--- src/rtl/alu_pkg.sv ---
// Shared encodings for the ALU issue stage: op select values, flag bit positions, FSM states.
package alu_pkg;

  localparam logic [2:0] OP_PASS = 3'b000;
  localparam logic [2:0] OP_ADD  = 3'b001;
  localparam logic [2:0] OP_SUB  = 3'b010;
  localparam logic [2:0] OP_DEC  = 3'b011;
  localparam logic [2:0] OP_AND  = 3'b100;
  localparam logic [2:0] OP_OR   = 3'b101;
  localparam logic [2:0] OP_XOR  = 3'b110;
  localparam logic [2:0] OP_RSVD = 3'b111;

  localparam int F_Z = 3;
  localparam int F_N = 2;
  localparam int F_O = 1;
  localparam int F_C = 0;

  typedef enum logic [1:0] {
    ST_IDLE = 2'd0,
    ST_EXEC = 2'd1,
    ST_RESP = 2'd2
  } state_t;

  function automatic logic is_rsvd(input logic [2:0] op);
    return op == OP_RSVD;
  endfunction

endpackage

--- src/rtl/alu_issue_ctrl_if.sv ---
// Command, ALU operand/result and response signals of the ALU issue stage.
interface alu_issue_ctrl_if #(
  parameter int WIDTH = 8,
  parameter int AW    = 3
);
  logic             cmd_valid;
  logic             cmd_ready;
  logic [3:0]       cmd_op;
  logic             cmd_use_c;
  logic [AW-1:0]    cmd_rd;
  logic [AW-1:0]    cmd_ra;
  logic [AW-1:0]    cmd_rb;
  logic             cmd_imm_en;
  logic [WIDTH-1:0] cmd_imm;

  logic [WIDTH-1:0] alu_a;
  logic [WIDTH-1:0] alu_b;
  logic [3:0]       alu_s;
  logic [WIDTH-1:0] alu_g;
  logic             alu_z;
  logic             alu_n;
  logic             alu_o;
  logic             alu_c;

  logic             rsp_valid;
  logic             rsp_ready;
  logic [WIDTH-1:0] rsp_result;
  logic [3:0]       rsp_flags;
  logic             rsp_err;

  modport slave (
    input  cmd_valid, cmd_op, cmd_use_c, cmd_rd, cmd_ra, cmd_rb, cmd_imm_en, cmd_imm,
    output cmd_ready,
    output alu_a, alu_b, alu_s,
    input  alu_g, alu_z, alu_n, alu_o, alu_c,
    output rsp_valid, rsp_result, rsp_flags, rsp_err,
    input  rsp_ready
  );

  modport master (
    output cmd_valid, cmd_op, cmd_use_c, cmd_rd, cmd_ra, cmd_rb, cmd_imm_en, cmd_imm,
    input  cmd_ready,
    input  alu_a, alu_b, alu_s,
    output alu_g, alu_z, alu_n, alu_o, alu_c,
    input  rsp_valid, rsp_result, rsp_flags, rsp_err,
    output rsp_ready
  );

endinterface

--- src/rtl/alu_regfile.sv ---
// Register file with two asynchronous read ports and one synchronous write port; R0 is hardwired 0.
module alu_regfile #(
  parameter int WIDTH = 8,
  parameter int NREGS = 8,
  parameter int AW    = $clog2(NREGS)
) (
  input  logic             clk,
  input  logic             rst,
  input  logic             we,
  input  logic [AW-1:0]    waddr,
  input  logic [WIDTH-1:0] wdata,
  input  logic [AW-1:0]    raddr_a,
  output logic [WIDTH-1:0] rdata_a,
  input  logic [AW-1:0]    raddr_b,
  output logic [WIDTH-1:0] rdata_b
);

  logic [WIDTH-1:0] mem [NREGS];

  always_ff @(posedge clk) begin
    if (rst) begin
      for (int i = 0; i < NREGS; i++) mem[i] <= '0;
    end else if (we && (waddr != '0)) begin
      mem[waddr] <= wdata;
    end
  end

  assign rdata_a = (raddr_a == '0) ? '0 : mem[raddr_a];
  assign rdata_b = (raddr_b == '0) ? '0 : mem[raddr_b];

endmodule

--- src/rtl/alu_issue_ctrl.sv ---
// Operand/issue stage in front of the ALU: latches a command, presents registered operands,
// captures the ALU result and flags, writes back and returns a response.
module alu_issue_ctrl
  import alu_pkg::*;
#(
  parameter int WIDTH = 8,
  parameter int NREGS = 8
) (
  input logic              clk,
  input logic              rst,
  alu_issue_ctrl_if.slave  bus
);

  localparam int AW = $clog2(NREGS);

  state_t           state_q, state_d;
  logic             cmd_ready, rsp_valid, rf_we, accept;
  logic [WIDTH-1:0] rf_a, rf_b;
  logic [WIDTH-1:0] alu_a_q, alu_b_q, rsp_result_q;
  logic [3:0]       alu_s_q, rsp_flags_q, flags_q, alu_flags;
  logic [AW-1:0]    rd_q;
  logic             rsp_err_q;

  alu_regfile #(.WIDTH(WIDTH), .NREGS(NREGS), .AW(AW)) u_rf (
    .clk     (clk),
    .rst     (rst),
    .we      (rf_we),
    .waddr   (rd_q),
    .wdata   (bus.alu_g),
    .raddr_a (bus.cmd_ra),
    .rdata_a (rf_a),
    .raddr_b (bus.cmd_rb),
    .rdata_b (rf_b)
  );

  assign accept = bus.cmd_valid && cmd_ready;

  always_comb begin
    alu_flags      = '0;
    alu_flags[F_Z] = bus.alu_z;
    alu_flags[F_N] = bus.alu_n;
    alu_flags[F_O] = bus.alu_o;
    alu_flags[F_C] = bus.alu_c;
  end

  always_comb begin
    state_d   = state_q;
    cmd_ready = 1'b0;
    rsp_valid = 1'b0;
    rf_we     = 1'b0;
    unique case (state_q)
      ST_IDLE: begin
        cmd_ready = 1'b1;
        if (bus.cmd_valid) state_d = is_rsvd(bus.cmd_op[3:1]) ? ST_RESP : ST_EXEC;
      end
      ST_EXEC: begin
        rf_we   = 1'b1;
        state_d = ST_RESP;
      end
      ST_RESP: begin
        rsp_valid = 1'b1;
        if (bus.rsp_ready) state_d = ST_IDLE;
      end
      default: state_d = ST_IDLE;
    endcase
  end

  always_ff @(posedge clk) begin
    if (rst) begin
      state_q      <= ST_IDLE;
      alu_a_q      <= '0;
      alu_b_q      <= '0;
      alu_s_q      <= '0;
      rd_q         <= '0;
      rsp_result_q <= '0;
      rsp_flags_q  <= '0;
      flags_q      <= '0;
      rsp_err_q    <= 1'b0;
    end else begin
      state_q <= state_d;
      // Issue boundary: operands leave the register file and stay stable through EXEC.
      if (accept) begin
        if (is_rsvd(bus.cmd_op[3:1])) begin
          rsp_err_q <= 1'b1;
        end else begin
          alu_a_q <= rf_a;
          alu_b_q <= bus.cmd_imm_en ? bus.cmd_imm : rf_b;
          alu_s_q <= {bus.cmd_op[3:1], bus.cmd_use_c ? flags_q[F_C] : bus.cmd_op[0]};
          rd_q    <= bus.cmd_rd;
        end
      end
      // Capture boundary: ALU output is registered alongside the register-file writeback.
      if (state_q == ST_EXEC) begin
        rsp_result_q <= bus.alu_g;
        rsp_flags_q  <= alu_flags;
        flags_q      <= alu_flags;
        rsp_err_q    <= 1'b0;
      end
    end
  end

  assign bus.cmd_ready  = cmd_ready;
  assign bus.rsp_valid  = rsp_valid;
  assign bus.alu_a      = alu_a_q;
  assign bus.alu_b      = alu_b_q;
  assign bus.alu_s      = alu_s_q;
  assign bus.rsp_result = rsp_result_q;
  assign bus.rsp_flags  = rsp_flags_q;
  assign bus.rsp_err    = rsp_err_q;

endmodule

--- src/flat_wrapper.sv ---
// flat-port wrapper written by rule: the top's interface ports become plain ports
module alu_issue_ctrl_flat import alu_pkg::*;
#(
  parameter int WIDTH = 8,
  parameter int NREGS = 8
)
  (clk, rst, bus_cmd_valid, bus_cmd_op, bus_cmd_use_c, bus_cmd_rd, bus_cmd_ra, bus_cmd_rb, bus_cmd_imm_en, bus_cmd_imm, bus_cmd_ready, bus_alu_a, bus_alu_b, bus_alu_s, bus_alu_g, bus_alu_z, bus_alu_n, bus_alu_o, bus_alu_c, bus_rsp_valid, bus_rsp_result, bus_rsp_flags, bus_rsp_err, bus_rsp_ready);
  alu_issue_ctrl_if #(.WIDTH(WIDTH), .AW((3))) bus_i ();
  input logic clk;
  input logic rst;
  input wire logic [$bits(bus_i.cmd_valid)-1:0] bus_cmd_valid;
  input wire logic [$bits(bus_i.cmd_op)-1:0] bus_cmd_op;
  input wire logic [$bits(bus_i.cmd_use_c)-1:0] bus_cmd_use_c;
  input wire logic [$bits(bus_i.cmd_rd)-1:0] bus_cmd_rd;
  input wire logic [$bits(bus_i.cmd_ra)-1:0] bus_cmd_ra;
  input wire logic [$bits(bus_i.cmd_rb)-1:0] bus_cmd_rb;
  input wire logic [$bits(bus_i.cmd_imm_en)-1:0] bus_cmd_imm_en;
  input wire logic [$bits(bus_i.cmd_imm)-1:0] bus_cmd_imm;
  output wire logic [$bits(bus_i.cmd_ready)-1:0] bus_cmd_ready;
  output wire logic [$bits(bus_i.alu_a)-1:0] bus_alu_a;
  output wire logic [$bits(bus_i.alu_b)-1:0] bus_alu_b;
  output wire logic [$bits(bus_i.alu_s)-1:0] bus_alu_s;
  input wire logic [$bits(bus_i.alu_g)-1:0] bus_alu_g;
  input wire logic [$bits(bus_i.alu_z)-1:0] bus_alu_z;
  input wire logic [$bits(bus_i.alu_n)-1:0] bus_alu_n;
  input wire logic [$bits(bus_i.alu_o)-1:0] bus_alu_o;
  input wire logic [$bits(bus_i.alu_c)-1:0] bus_alu_c;
  output wire logic [$bits(bus_i.rsp_valid)-1:0] bus_rsp_valid;
  output wire logic [$bits(bus_i.rsp_result)-1:0] bus_rsp_result;
  output wire logic [$bits(bus_i.rsp_flags)-1:0] bus_rsp_flags;
  output wire logic [$bits(bus_i.rsp_err)-1:0] bus_rsp_err;
  input wire logic [$bits(bus_i.rsp_ready)-1:0] bus_rsp_ready;
  assign bus_i.cmd_valid = bus_cmd_valid;
  assign bus_i.cmd_op = bus_cmd_op;
  assign bus_i.cmd_use_c = bus_cmd_use_c;
  assign bus_i.cmd_rd = bus_cmd_rd;
  assign bus_i.cmd_ra = bus_cmd_ra;
  assign bus_i.cmd_rb = bus_cmd_rb;
  assign bus_i.cmd_imm_en = bus_cmd_imm_en;
  assign bus_i.cmd_imm = bus_cmd_imm;
  assign bus_cmd_ready = bus_i.cmd_ready;
  assign bus_alu_a = bus_i.alu_a;
  assign bus_alu_b = bus_i.alu_b;
  assign bus_alu_s = bus_i.alu_s;
  assign bus_i.alu_g = bus_alu_g;
  assign bus_i.alu_z = bus_alu_z;
  assign bus_i.alu_n = bus_alu_n;
  assign bus_i.alu_o = bus_alu_o;
  assign bus_i.alu_c = bus_alu_c;
  assign bus_rsp_valid = bus_i.rsp_valid;
  assign bus_rsp_result = bus_i.rsp_result;
  assign bus_rsp_flags = bus_i.rsp_flags;
  assign bus_rsp_err = bus_i.rsp_err;
  assign bus_i.rsp_ready = bus_rsp_ready;
  alu_issue_ctrl #(.WIDTH(WIDTH), .NREGS(NREGS)) u_core (.clk(clk), .rst(rst), .bus(bus_i));
endmodule
--- config.mk ---
export PLATFORM = asap7
export DESIGN_NAME = alu_issue_ctrl_flat
export DESIGN_NICKNAME = d
export VERILOG_FILES = /design/src/rtl/alu_pkg.sv /design/src/rtl/alu_issue_ctrl_if.sv /design/src/rtl/alu_regfile.sv /design/src/rtl/alu_issue_ctrl.sv /design/src/flat_wrapper.sv
export SDC_FILE = /design/constraint.sdc
export NUM_CORES = 1
export LEC_CHECK = 0
export CAP_MARGIN = 20
export CORE_ASPECT_RATIO = 1.5
export CORE_MARGIN = 1
export CORE_UTILIZATION = 60
export CORNER = TC
export CTS_BUF_LIST = BUFx4_ASAP7_75t_R BUFx8_ASAP7_75t_R BUFx16f_ASAP7_75t_R
export DETAILED_ROUTE_END_ITERATION = 8
export DONT_BUFFER_PORTS = 1
export GPL_TIMING_DRIVEN = 1
export PLACE_DENSITY = 0.79
export SYNTH_ARGS = -nofsm -noshare
export SYNTH_HDL_FRONTEND = slang
export SYNTH_SLANG_ARGS = --single-unit
--- constraint.sdc ---
# times in ps, capacitances in fF
create_clock -name clk -period 290 [get_ports clk]
set_input_delay 14.5 -clock clk [delete_from_list [all_inputs] [get_ports clk]]
set_output_delay 14.5 -clock clk [all_outputs]
set_load 2 [all_outputs]
* Yosys cells after proc, flatten, opt, wreduce, memory -nomap -nowiden
Memory sizes are Yosys's and may differ from the RTL's.
Cells that the tools add are included.
** Operators by class
- Equal/unequal tests :: 5
- Mux-type cells :: 19
- Bitwise logic cells :: 1
- Reductions and logical operators :: 11
** Operator list (count)
- 8-bit two-way mux :: 4
- 1-bit two-way mux :: 10
- 8-bit OR reduction :: 1
- 3-bit zero test :: 2
- 2-bit two-way mux :: 3
- 2-bit case mux with 3 select lines :: 1
- 2-bit AND reduction :: 3
- 2-bit != test, second input constant :: 2
- 3-bit == test, second input constant :: 1
- 3-bit two-way mux :: 1
- 3-bit nonzero test :: 1
- 2-bit by 1-bit == test with 1-bit output, second input constant :: 1
- 2-bit == test, second input constant :: 1
- 1-bit logical AND :: 2
- 2-bit zero test :: 1
- 2-bit OR reduction :: 1
- 1-bit NOT :: 1
** Storage, ports and cells
- Flip-flop bits (word level) :: 38
- RAM bits :: 64
- Bits of input ports :: 39
- Word-level logic and storage cells :: 45
- Memories :: 1
** Memories
- u_core.u_rf.mem :: words 8, bits a word 8, rd ports 2, clocked after Yosys merged registers in 0, wr ports 8, RTL line alu_regfile.sv:18 : logic [WIDTH-1:0] mem [NREGS];

* Depth between registers and ports, before layout
Gate-level depths: netlist (run 1).
- Depth after elaboration :: 8
- Depth in mapped cells :: 7

* Modules after synthesis
From an unflattened synthesis (run 1), not the netlist that was laid out.
** Second synthesis, totals
- Cells, all modules :: 578
- Area total of the unflattened synthesis :: 74.154 sq um
** By module, submodules not included
- alu_regfile :: times used 1, cells an instance 381, area an instance 49.732 sq um, sequential area each 16.330 sq um
- alu_issue_ctrl :: times used 1, cells an instance 197, area an instance 24.422 sq um, sequential area each 11.081 sq um

* Worst setup path before layout (run 1)
OpenSTA, ideal clock, no wires.
- Path kind :: register to register
- Start point :: register u_core.state_q[1]
- End point :: memory u_core.u_rf.mem[3][6]
- Library setup time :: 17.5 ps
- Arrival time :: 233.2 ps
- Required time :: 272.5 ps
- Path slack :: 39.3 ps
- Cell stages (with the launch flop) :: 8
- Path buffers :: 2
- Cell sequence :: DFFHQNx1 > INVx2 > OR3x2 > OR4x1 > BUFx6f > BUFx12f > OAI21x1 > OA21x2
** RTL lines
- start, declared :: RTL line alu_issue_ctrl.sv:16 : state_t state_q, state_d;
- start signal, assigned :: RTL line alu_issue_ctrl.sv:80 : state_q <= state_d;
- end, declared :: RTL line alu_regfile.sv:18

==> results of run 1 <==
[path summary, 6_finish.rpt]
kind | depth (start not counted) | to | start
setup / recovery | 7 | u_core.u_rf.mem[3][7] | u_core.state_q[1]
hold reg to reg | 2 | u_core.u_rf.mem[4][7] | u_core.u_rf.mem[4][7]
hold / removal | 4 | u_core.bus.alu_s[0] | bus_cmd_use_c
setup reg to reg | 7 | u_core.u_rf.mem[3][7] | u_core.state_q[1]
[cells in the mapped netlist]
cell      number
AO21x1        44
BUFx12f        7
BUFx3          2
NAND2x1       33
INVx1         79
AOI211x1       1
AOI22x1        7
AO32x1         8
OA211x2       46
AND3x1         8
OR4x1          7
BUFx6f         7
OA21x2        62
INVx2          1
OR3x1         13
BUFx2         27
AO221x1        7
OR3x2          1
OAI21x1       60
NOR2x1        13
AO22x1        12
AND2x2        22
DFFHQNx1      94
[worst max-delay path, cell delays in order (launching register included)]
cell and delay, ps:
DFFHQNx1 68, INVx2 17, OR3x2 44, OR4x1 41, BUFx3 38, OAI21x1 14
OA21x2 26, BUFx2 17
[cell usage in the layout (no fill, tap or decap), types with 7 or more instances in the layout]
cell,Yosys,layout
OAI21x1,60,60
NOR2x1,13,13
OR4x1,7,7
DFFHQNx1,94,94
AND2x2,22,22
OA211x2,46,46
AO32x1,8,8
OA21x2,62,62
OR3x1,13,13
INVx1,79,79
BUFx4,0,10
BUFx2,27,98
AO221x1,7,7
AND3x1,8,8
AO22x1,12,12
AO21x1,44,44
BUFx3,2,11
AOI22x1,7,7
NAND2x1,33,33
[cells by family after synthesis]
family,count (synthesis)
and+or+nand+nor,97
buffers and inverters,123
DFF,94
AOI/OAI and AO/OA,247
[per-stage QoR]
stage          worst slack [ps]   util  power, W  cell area (µm²)
3_5_place_dp               28.9  0.603  0.000528             70.6
5_1_grt                   0.107  0.682  0.000814             79.9
4_1_cts                    15.4  0.680  0.000796             79.6
2_1_floorplan              39.3      -  0.000533             71.8
3_3_place_gp               32.5  0.603  0.000527             70.6
6_report                   10.4  0.682  0.000797             79.9
[routing by layer]
layer	GRT usage	routed length [µm]	vias up
M1	-	-	2097
M2	0.226	501	2877
M3	0.262	872	328
M4	0.0302	168	45
M5	0.0361	51	0
M6	0	0	0
M7	0	0	-
[power groups by stage]
stage | sequential, W | clock [W] | combinational, W
after floorplan | 0.000429 | 0 | 0.000104
after global placement | 0.000430 | 0 | 0.0000967
after detailed placement | 0.000430 | 0 | 0.0000978
after CTS | 0.000414 | 0.000248 | 0.000134
after global routing | 0.000415 | 0.000258 | 0.000142
final | 0.000414 | 0.000248 | 0.000136
[registers in the layout, summed over array words and instances, names as in the netlist]
| signal | count |
|---|---|
| u_core.bus.alu_a | 8 |
| u_core.bus.alu_b | 8 |
| u_core.bus.alu_s | 4 |
| u_core.bus.rsp_err | 1 |
| u_core.bus.rsp_flags | 4 |
| u_core.bus.rsp_result | 8 |
| u_core.rd_q | 3 |
| u_core.state_q | 2 |
| u_core.u_rf.mem | 56 |
[final cells by class]
class / count / area share
Timing Repair Buffer: 110 / 0.104
Inverter: 80 / 0.0440
Clock buffer: 12 / 0.0208
Clock inverter: 3 / 0.00329
Tap cell: 98 / 0.0358
Multi-Input combinational cell: 344 / 0.449
Sequential cell: 94 / 0.343
==> metrics.md, run 1 <==
| Metric | Value |
|---|---|
| Outcome | finished clean |
| Net Sw Frac | 0.265 |
| DR vias/cell | 7.22 |
| Max-cap viol count | 0 |
| Post-Layout Cell Count | 741 |
| Area contributors post-synth | DFFHQNx1 38%, OAI21x1 9.7%, OA21x2 8.8% |
| Starting Density | 0.613 |
| Register area | 27.4 µm² |
| Min-delay worst type | input pin to register |
| Synthesis-to-finish area growth | 11.2% |
| Reg2reg setup slack | 10 ps |
| Fmax achieved | 3580 MHz |
| DP HPWL | 1130 µm |
| # port buffers | 0 |
| Bufs on Longest Clock Path | 2 |
| TNS Setup | 0 ps |
| Antenna-violating nets left | 0 |
| CP Launch Type | register |
| Clk_skew | 4.64 ps |
| Chip Width | 10.9 µm |
| FP Rows | 49 |
| Final min period | 280 ps |
| First-pass GRT wire length | 2510 µm |
| CP required | 346 ps |
| Syn nets | 600 |
| Worst EP arrival | 335 ps |
| Cell count after placement | 627 |
| Slew Viols, Final | 0 |
| Drt drc | 0 |
| Vias in the first global route | 5082 |
| Routed Wire Length | 1590 µm |
| Mapped Area | 71.8 µm² |
| Max-Slew Margin vs Limit | 0.476 |
| Switch Pwr | 0.000211 W |
| Largest net degree at the start of global routing | 66 |
| Total Die Area | 168 µm² |
| WHS | 2.45 ps |
| Period utilization | 0.964 |
| WL/cell | 2.15 µm |
| Largest family of logic cells by synthesized area | compound AO/OA/AOI/OAI gates |
| Comb pwr share | 0.171 |
| Clk root buf | BUFx4 |
| CP max FO | 16 |
| Syn Inst Count | 561 |
| XOR/XNOR Fraction of Synth Area | 0 |
| Maximum VDD drop | 2.86 mV |
| Reg power frac | 0.519 |
| Leakage power | 74.1 nW |
| Kind of critical path | register to register |
| Sequential-to-total area share from yosys stat | 0.382 |
| Mean Syn Cell Area | 0.128 µm² |
| Clock share of power | 0.311 |
| Crit. End Element | register |
| H-tree depth | 3 |
| Synth Register Bits | 94 |
| Initial DRC count | 177 |
| RSZ-0062 raised after global routing | no |
| Hold Vio Cnt, Final | 0 |
| Post-synthesis adder-cell area fraction | 0 |
| Ant. Diodes | 0 |
| Sinks on Clock Net | 94 |
| Cell area power density | 9980 nW/µm² |
| Hold buffers post-CTS | 96 |
| CTS Buf Count | 9 |
| Final GP Congestion | 0.570 |
| CTS tree | built |
| Synth top area share | 0.382 |
| Via count | 5347 |
| Total gr overflow | 0 |
| Clk slew on worst S/H paths | 29 ps |
| Area share of and/or/nand/nor cells after synthesis | 0.120 |
| Die Span Y | 15.4 µm |
| First-pass DRT Iterations | 4 |
| Fraction of layout cells with a size suffix above 1 | 0.400 |
| Layout Nets | 678 |
| Worst-Skew Late Latency | 66 ps |
| Yosys warnings | 1 |
| Postcts setup bufs | 0 |
| I/O pins | 74 |
| Synth area leader | DFFHQNx1 |
| # fillers | 604 |
| Yosys cell types | 23 |
| Pint | 0.000586 W |
| Worst-Margin Slew | 168 ps |
| Gr usage total | 0.115 |
| Post-synthesis compound-gate area fraction | 0.380 |
| Setup violators final | 0 |
| Core ar. | 117 µm² |
| Area occupied by multi-input gates | 35.9 µm² |
No activity file was read; power rests on OpenSTA's default activity.
==> run 2, diff against run 1 <==
--- a/config.mk
+++ b/config.mk
@@ -6,15 +6,15 @@
 export NUM_CORES = 1
 export LEC_CHECK = 0
 export CAP_MARGIN = 20
-export CORE_ASPECT_RATIO = 1.5
+export CORE_ASPECT_RATIO = 0.7
 export CORE_MARGIN = 1
-export CORE_UTILIZATION = 60
+export CORE_UTILIZATION = 40
 export CORNER = TC
 export CTS_BUF_LIST = BUFx4_ASAP7_75t_R BUFx8_ASAP7_75t_R BUFx16f_ASAP7_75t_R
 export DETAILED_ROUTE_END_ITERATION = 8
 export DONT_BUFFER_PORTS = 1
 export GPL_TIMING_DRIVEN = 1
-export PLACE_DENSITY = 0.79
+export PLACE_DENSITY = 0.58
 export SYNTH_ARGS = -nofsm -noshare
 export SYNTH_HDL_FRONTEND = slang
 export SYNTH_SLANG_ARGS = --single-unit
==> metrics.md, run 2 (same netlist as run 1, synthesis figures left out) <==
| Metric | Value |
|---|---|
| TNS Setup | 0 ps |
| CP bufs+invs | 3 |
| Final min period | 282 ps |
| Drt drc | 0 |
| CTS Buf Count | 9 |
| Period utilization | 0.974 |
| First-pass GRT wire length | 2640 µm |
| Reg2reg setup slack | 8 ps |
| Post-route core utilization | 0.451 |
| First-pass DRT Iterations | 4 |
| CP Cell Sequence | INVx2 -> OR3x2 -> OR4x1 -> BUFx3 -> OAI21x1 -> OA21x2 -> BUFx2 |
| Worst reg2reg endpoint | u_core.u_rf.mem[7][5] |
| CP required | 346 ps |
| Total Die Area | 238 µm² |
| Cell area power density | 10100 nW/µm² |
| Final GP Congestion | 0.554 |
| Largest register FFs | 56 |
| Instance count on the critical path | 7 |
| Fmax achieved | 3540 MHz |
| FP Rows | 41 |
| Ant. Diodes | 0 |
| # fillers | 905 |
| Initial DRC count | 212 |
| Fraction of layout cells with a size suffix above 1 | 0.398 |
| Layout Nets | 675 |
| CTS tree | built |
| Slew Viols, Final | 0 |
| Total gr overflow | 0 |
| Largest net degree at the start of global routing | 66 |
| Routed Wire Length | 1750 µm |
| Clk_skew | 6.22 ps |
| Synthesis-to-finish area growth | 11.0% |
| Die Span Y | 13.2 µm |
| Starting Density | 0.406 |
| Min-delay worst type | input pin to register |
| Critical Path End | u_core.u_rf.mem[7][5] |
| Tot Pwr | 0.000807 W |
| Crit path from | u_core.state_q[1] |
| Bufs on Longest Clock Path | 2 |
| Setup violators final | 0 |
| Hold Vio Cnt, Final | 1 |
| DP HPWL | 1220 µm |
| Clk slew on worst S/H paths | 32 ps |
| Chip Width | 18.0 µm |
| WHS | -0.0719 ps |
| WL/cell | 2.42 µm |
| # port buffers | 0 |
| Slowest CP cell | DFFHQNx1 |
| CP peak stage delay | 69 ps |
| Max-cap viol count | 0 |
| H-tree depth | 3 |
| CP Launch Type | register |
| Crit. End Element | register |
| Outcome | finished, violations left |
| Clk root buf | BUFx4 |
| DR vias/cell | 7.57 |
| RR Startpoint | u_core.state_q[1] |
| Worst-Skew Late Latency | 69 ps |
| Worst-Margin Slew | 186 ps |
| Antenna-violating nets left | 0 |
| Max-Slew Margin vs Limit | 0.418 |
| Gr usage total | 0.0882 |
| Vias in the first global route | 4813 |
| I/O pins | 74 |
| Largest Register | u_core.u_rf.mem |
| Crit-path leading delay family | simple AND/OR/NAND/NOR gates |
| Sinks on Clock Net | 94 |
| Kind of critical path | register to register |
| Worst EP arrival | 339 ps |
| Via count | 5472 |
| Most frequent cells in the layout | 94 x BUFx2, 94 x DFFHQNx1, 79 x INVx1, 62 x OA21x2, 60 x OAI21x1 |
| Core ar. | 177 µm² |
| RSZ-0062 raised after global routing | no |
| Maximum VDD drop | 4.73 mV |
| Cell depth of the worst flop-to-flop path | 7 |
| Leakage power | 74.3 nW |
| Failing checks | negative hold slack |
| CP max FO | 16 |
-- run 2: worst min path at each step --
stage | start | endpoint | slack (ps) | cells past startpoint
after CTS | bus_alu_g[4] | u_core.u_rf.mem[7][4] | 0.3 | 3
after global routing | bus_alu_g[3] | u_core.u_rf.mem[1][3] | 0.3 | 3
final | rst | u_core.bus.alu_a[5] | -0.07 | 3
after global placement | bus_alu_o | u_core.bus.rsp_flags[1] | 24 | 1
after detailed placement | bus_alu_z | u_core.bus.rsp_flags[3] | 24 | 1
after floorplan | bus_alu_o | u_core.bus.rsp_flags[1] | 24 | 1
-- run 2: layout make-up --
class | instances | area [µm²] | share of cell area
multi-input cells | 344 | 35.9 | 0.450
flip-flops and latches | 94 | 27.4 | 0.344
repair buffers | 107 | 8.11 | 0.102
inverters | 80 | 3.51 | 0.0441
well taps | 82 | 2.39 | 0.0300
clock buffers | 12 | 1.66 | 0.0208
clock inverters | 4 | 0.773 | 0.00969
-- run 2: per-stage QoR --
stage	std cells	setup WS, ps	cell area (µm²)
after floorplan	561	39.3	71.8
after global placement	611	29.3	70.1
after detailed placement	611	26.5	70.1
after CTS	720	8.51	79.5
after global routing	723	0.761	79.7
final	723	7.65	79.7
-- run 2: where the power goes --
part           switching [W]  internal [W]
combinational      0.0000688     0.0000668
sequential        0.00000983      0.000404
clock               0.000142      0.000116
total               0.000220      0.000587
-- run 2: what timing repair did --
item                                   in CTS  in global routing
setup endpoints to repair                   0                  2
hold buffers                               93                  2
setup buffers                               0                  1
endpoints found under the hold margin      90                  9
-- run 2: worst reg2reg max path, stage delays in order, from the launching register on --
cell,delay [ps]
DFFHQNx1,69
INVx2,16
OR3x2,44
OR4x1,41
BUFx3,35
OAI21x1,24
OA21x2,26
BUFx2,17
-- run 2: routing by layer --
layer	GRT usage	up-vias	routed length, µm
M3	0.156	347	757
M7	0	-	0
M5	0.0219	0	51
M1	-	2092	-
M4	0.0356	50	206
M2	0.221	2983	736
M6	0	0	0
==> run 3, diff against run 2 <==
--- a/config.mk
+++ b/config.mk
@@ -8,13 +8,12 @@
 export CAP_MARGIN = 20
 export CORE_ASPECT_RATIO = 0.7
 export CORE_MARGIN = 1
-export CORE_UTILIZATION = 40
+export CORE_UTILIZATION = 25
 export CORNER = TC
 export CTS_BUF_LIST = BUFx4_ASAP7_75t_R BUFx8_ASAP7_75t_R BUFx16f_ASAP7_75t_R
 export DETAILED_ROUTE_END_ITERATION = 8
 export DONT_BUFFER_PORTS = 1
-export GPL_TIMING_DRIVEN = 1
-export PLACE_DENSITY = 0.58
+export PLACE_DENSITY = 0.42
 export SYNTH_ARGS = -nofsm -noshare
 export SYNTH_HDL_FRONTEND = slang
 export SYNTH_SLANG_ARGS = --single-unit
==> metrics.md, run 3 (same netlist as run 1, synthesis figures left out) <==
| Metric | Value |
|---|---|
| Cell count after placement | 633 |
| Global Route M3 Usage | 0.114 |
| Layout Nets | 686 |
| Crit. End Element | register |
| Cell area power density | 10000 nW/µm² |
| # fillers | 1270 |
| Post-Layout Cell Count | 756 |
| Fmax achieved | 3630 MHz |
| Worst-Margin Slew | 127 ps |
| Post-route core utilization | 0.285 |
| Drt drc | 0 |
| Routed Wire Length | 2000 µm |
| DR vias/cell | 7.28 |
| Gr usage total | 0.0673 |
| Max-cap viol count | 0 |
| CP Launch Type | register |
| Hold Vio Cnt, Final | 0 |
| Via count | 5504 |
| M4 usage | 0.0278 |
| M3 wire length | 822 µm |
| First-pass DRT Iterations | 4 |
| Worst EP arrival | 334 ps |
| CP max FO | 16 |
| CP peak stage delay | 68 ps |
| CP Cell Sequence | INVx2 -> OR3x2 -> OR4x1 -> BUFx3 -> OAI21x1 -> OA21x2 -> BUFx2 |
| Starting Density | 0.253 |
| Ant. Diodes | 0 |
| Worst-Skew Late Latency | 70 ps |
| Most frequent cells in the layout | 106 x BUFx2, 94 x DFFHQNx1, 79 x INVx1, 62 x OA21x2, 60 x OAI21x1 |
| Kind of critical path | register to register |
| TNS Setup | 0 ps |
| FP Rows | 52 |
| Fraction of layout cells with a size suffix above 1 | 0.408 |
| Period utilization | 0.950 |
| CP required | 349 ps |
| Max-Slew Margin vs Limit | 0.603 |
| Slowest CP cell | DFFHQNx1 |
| RSZ-0062 raised after global routing | no |
| Synthesis-to-finish area growth | 12.7% |
| Vias in the first global route | 4971 |
| H-tree depth | 3 |
| Maximum VDD drop | 2.38 mV |
| Final GP Congestion | 0.567 |
| DP HPWL | 1430 µm |
| # port buffers | 0 |
| Min-delay worst type | input pin to register |
| DRT M2 WL | 960 µm |
| Total Die Area | 360 µm² |
| Clk root buf | BUFx4 |
| Largest Register | u_core.u_rf.mem |
| Grt peak-use layer | M2 |
| Clk slew on worst S/H paths | 32 ps |
| CTS Buf Count | 9 |
| I/O pins | 74 |
| Sinks on Clock Net | 94 |
| Pre-CTS WS | 29.2 ps |
| Largest register FFs | 56 |
| Leakage power | 75.8 nW |
| First-pass GRT wire length | 2970 µm |
| Bufs on Longest Clock Path | 2 |
| Setup violators final | 0 |
| Outcome | finished clean |
| Initial DRC count | 140 |
| Clk_skew | 5.09 ps |
| Antenna-violating nets left | 0 |
| M2 Usage GRT | 0.175 |
| Die Span Y | 16.2 µm |
| WL/cell | 2.64 µm |
| Core ar. | 284 µm² |
| Chip Width | 22.3 µm |
| Most common cell after layout, fill and taps aside | BUFx2 |
| Worst setup margin | 14.5 ps |
| Routed length on M4 | 171 µm |
| Final min period | 275 ps |
| Slew Viols, Final | 0 |
| CTS tree | built |
| Largest net degree at the start of global routing | 66 |
| Total gr overflow | 0 |
## run 3: cell types whose count changed in the layout (fill, tap and decap cells not counted), moves of 2 or more
cell and change:
BUFx2 +12, CKINVDCx5p33 -2, BUFx6f +4, BUFx3 -4
## run 3: routing by layer
layer	vias up	part of all wire
M7	-	0
M6	0	0
M2	3072	0.48
M1	2114	-
M5	0	0.020
M3	282	0.41
M4	36	0.086
## run 3: repair_timing
item | CTS | global route
hold buffers | 100 | 7
setup buffers | 0 | 0
hold endpoints to repair | 90 | 16
## run 3: area by class of cell
class,instances,area (µm²),area share
multi-input combinational,344,35.9,0.443
inverter,80,3.51,0.0434
tap,104,3.03,0.0375
timing repair buffer,118,9.10,0.112
clock buffer,11,1.56,0.0193
clock inverter,5,0.423,0.00523
sequential,94,27.4,0.339
## run 3: stage by stage
step	instance area (µm²)	total power, W	hold slack [ps]
floorplan	71.8	0.000533	23.6
global placement	71.0	0.000531	23.9
detailed placement	71.0	0.000531	24.0
CTS	80.4	0.000816	0.0590
global route	80.9	0.000838	0.00219
finish	80.9	0.000811	4.61
## run 3: path summary, 6_finish.rpt
kind | startpoint | depth (start not counted) | to | slack [ps]
setup / recovery | u_core.state_q[1] | 7 | u_core.u_rf.mem[7][0] | 15
hold / removal | bus_cmd_ra[0] | 3 | u_core.bus.alu_a[3] | 5
setup reg to reg | u_core.state_q[1] | 7 | u_core.u_rf.mem[7][0] | 15
hold reg to reg | u_core.u_rf.mem[1][0] | 2 | u_core.u_rf.mem[1][0] | 66
## run 3: worst max-delay path: cells and delay by family, from the launching register on
| family | cells | cell delay [ps] |
|---|---|---|
| AO/OA/AOI/OAI | 2 | 38 |
| buffers and inverters | 3 | 70 |
| flip-flops | 1 | 68 |
| AND/OR/NAND/NOR | 2 | 86 |
## run 3: where the power goes
part / switching (W) / internal (W) / total, W
logic: 0.0000714 / 0.0000696 / 0.000141
clock network: 0.000146 / 0.000111 / 0.000257
registers: 0.00000964 / 0.000404 / 0.000413
total: 0.000227 / 0.000584 / 0.000811
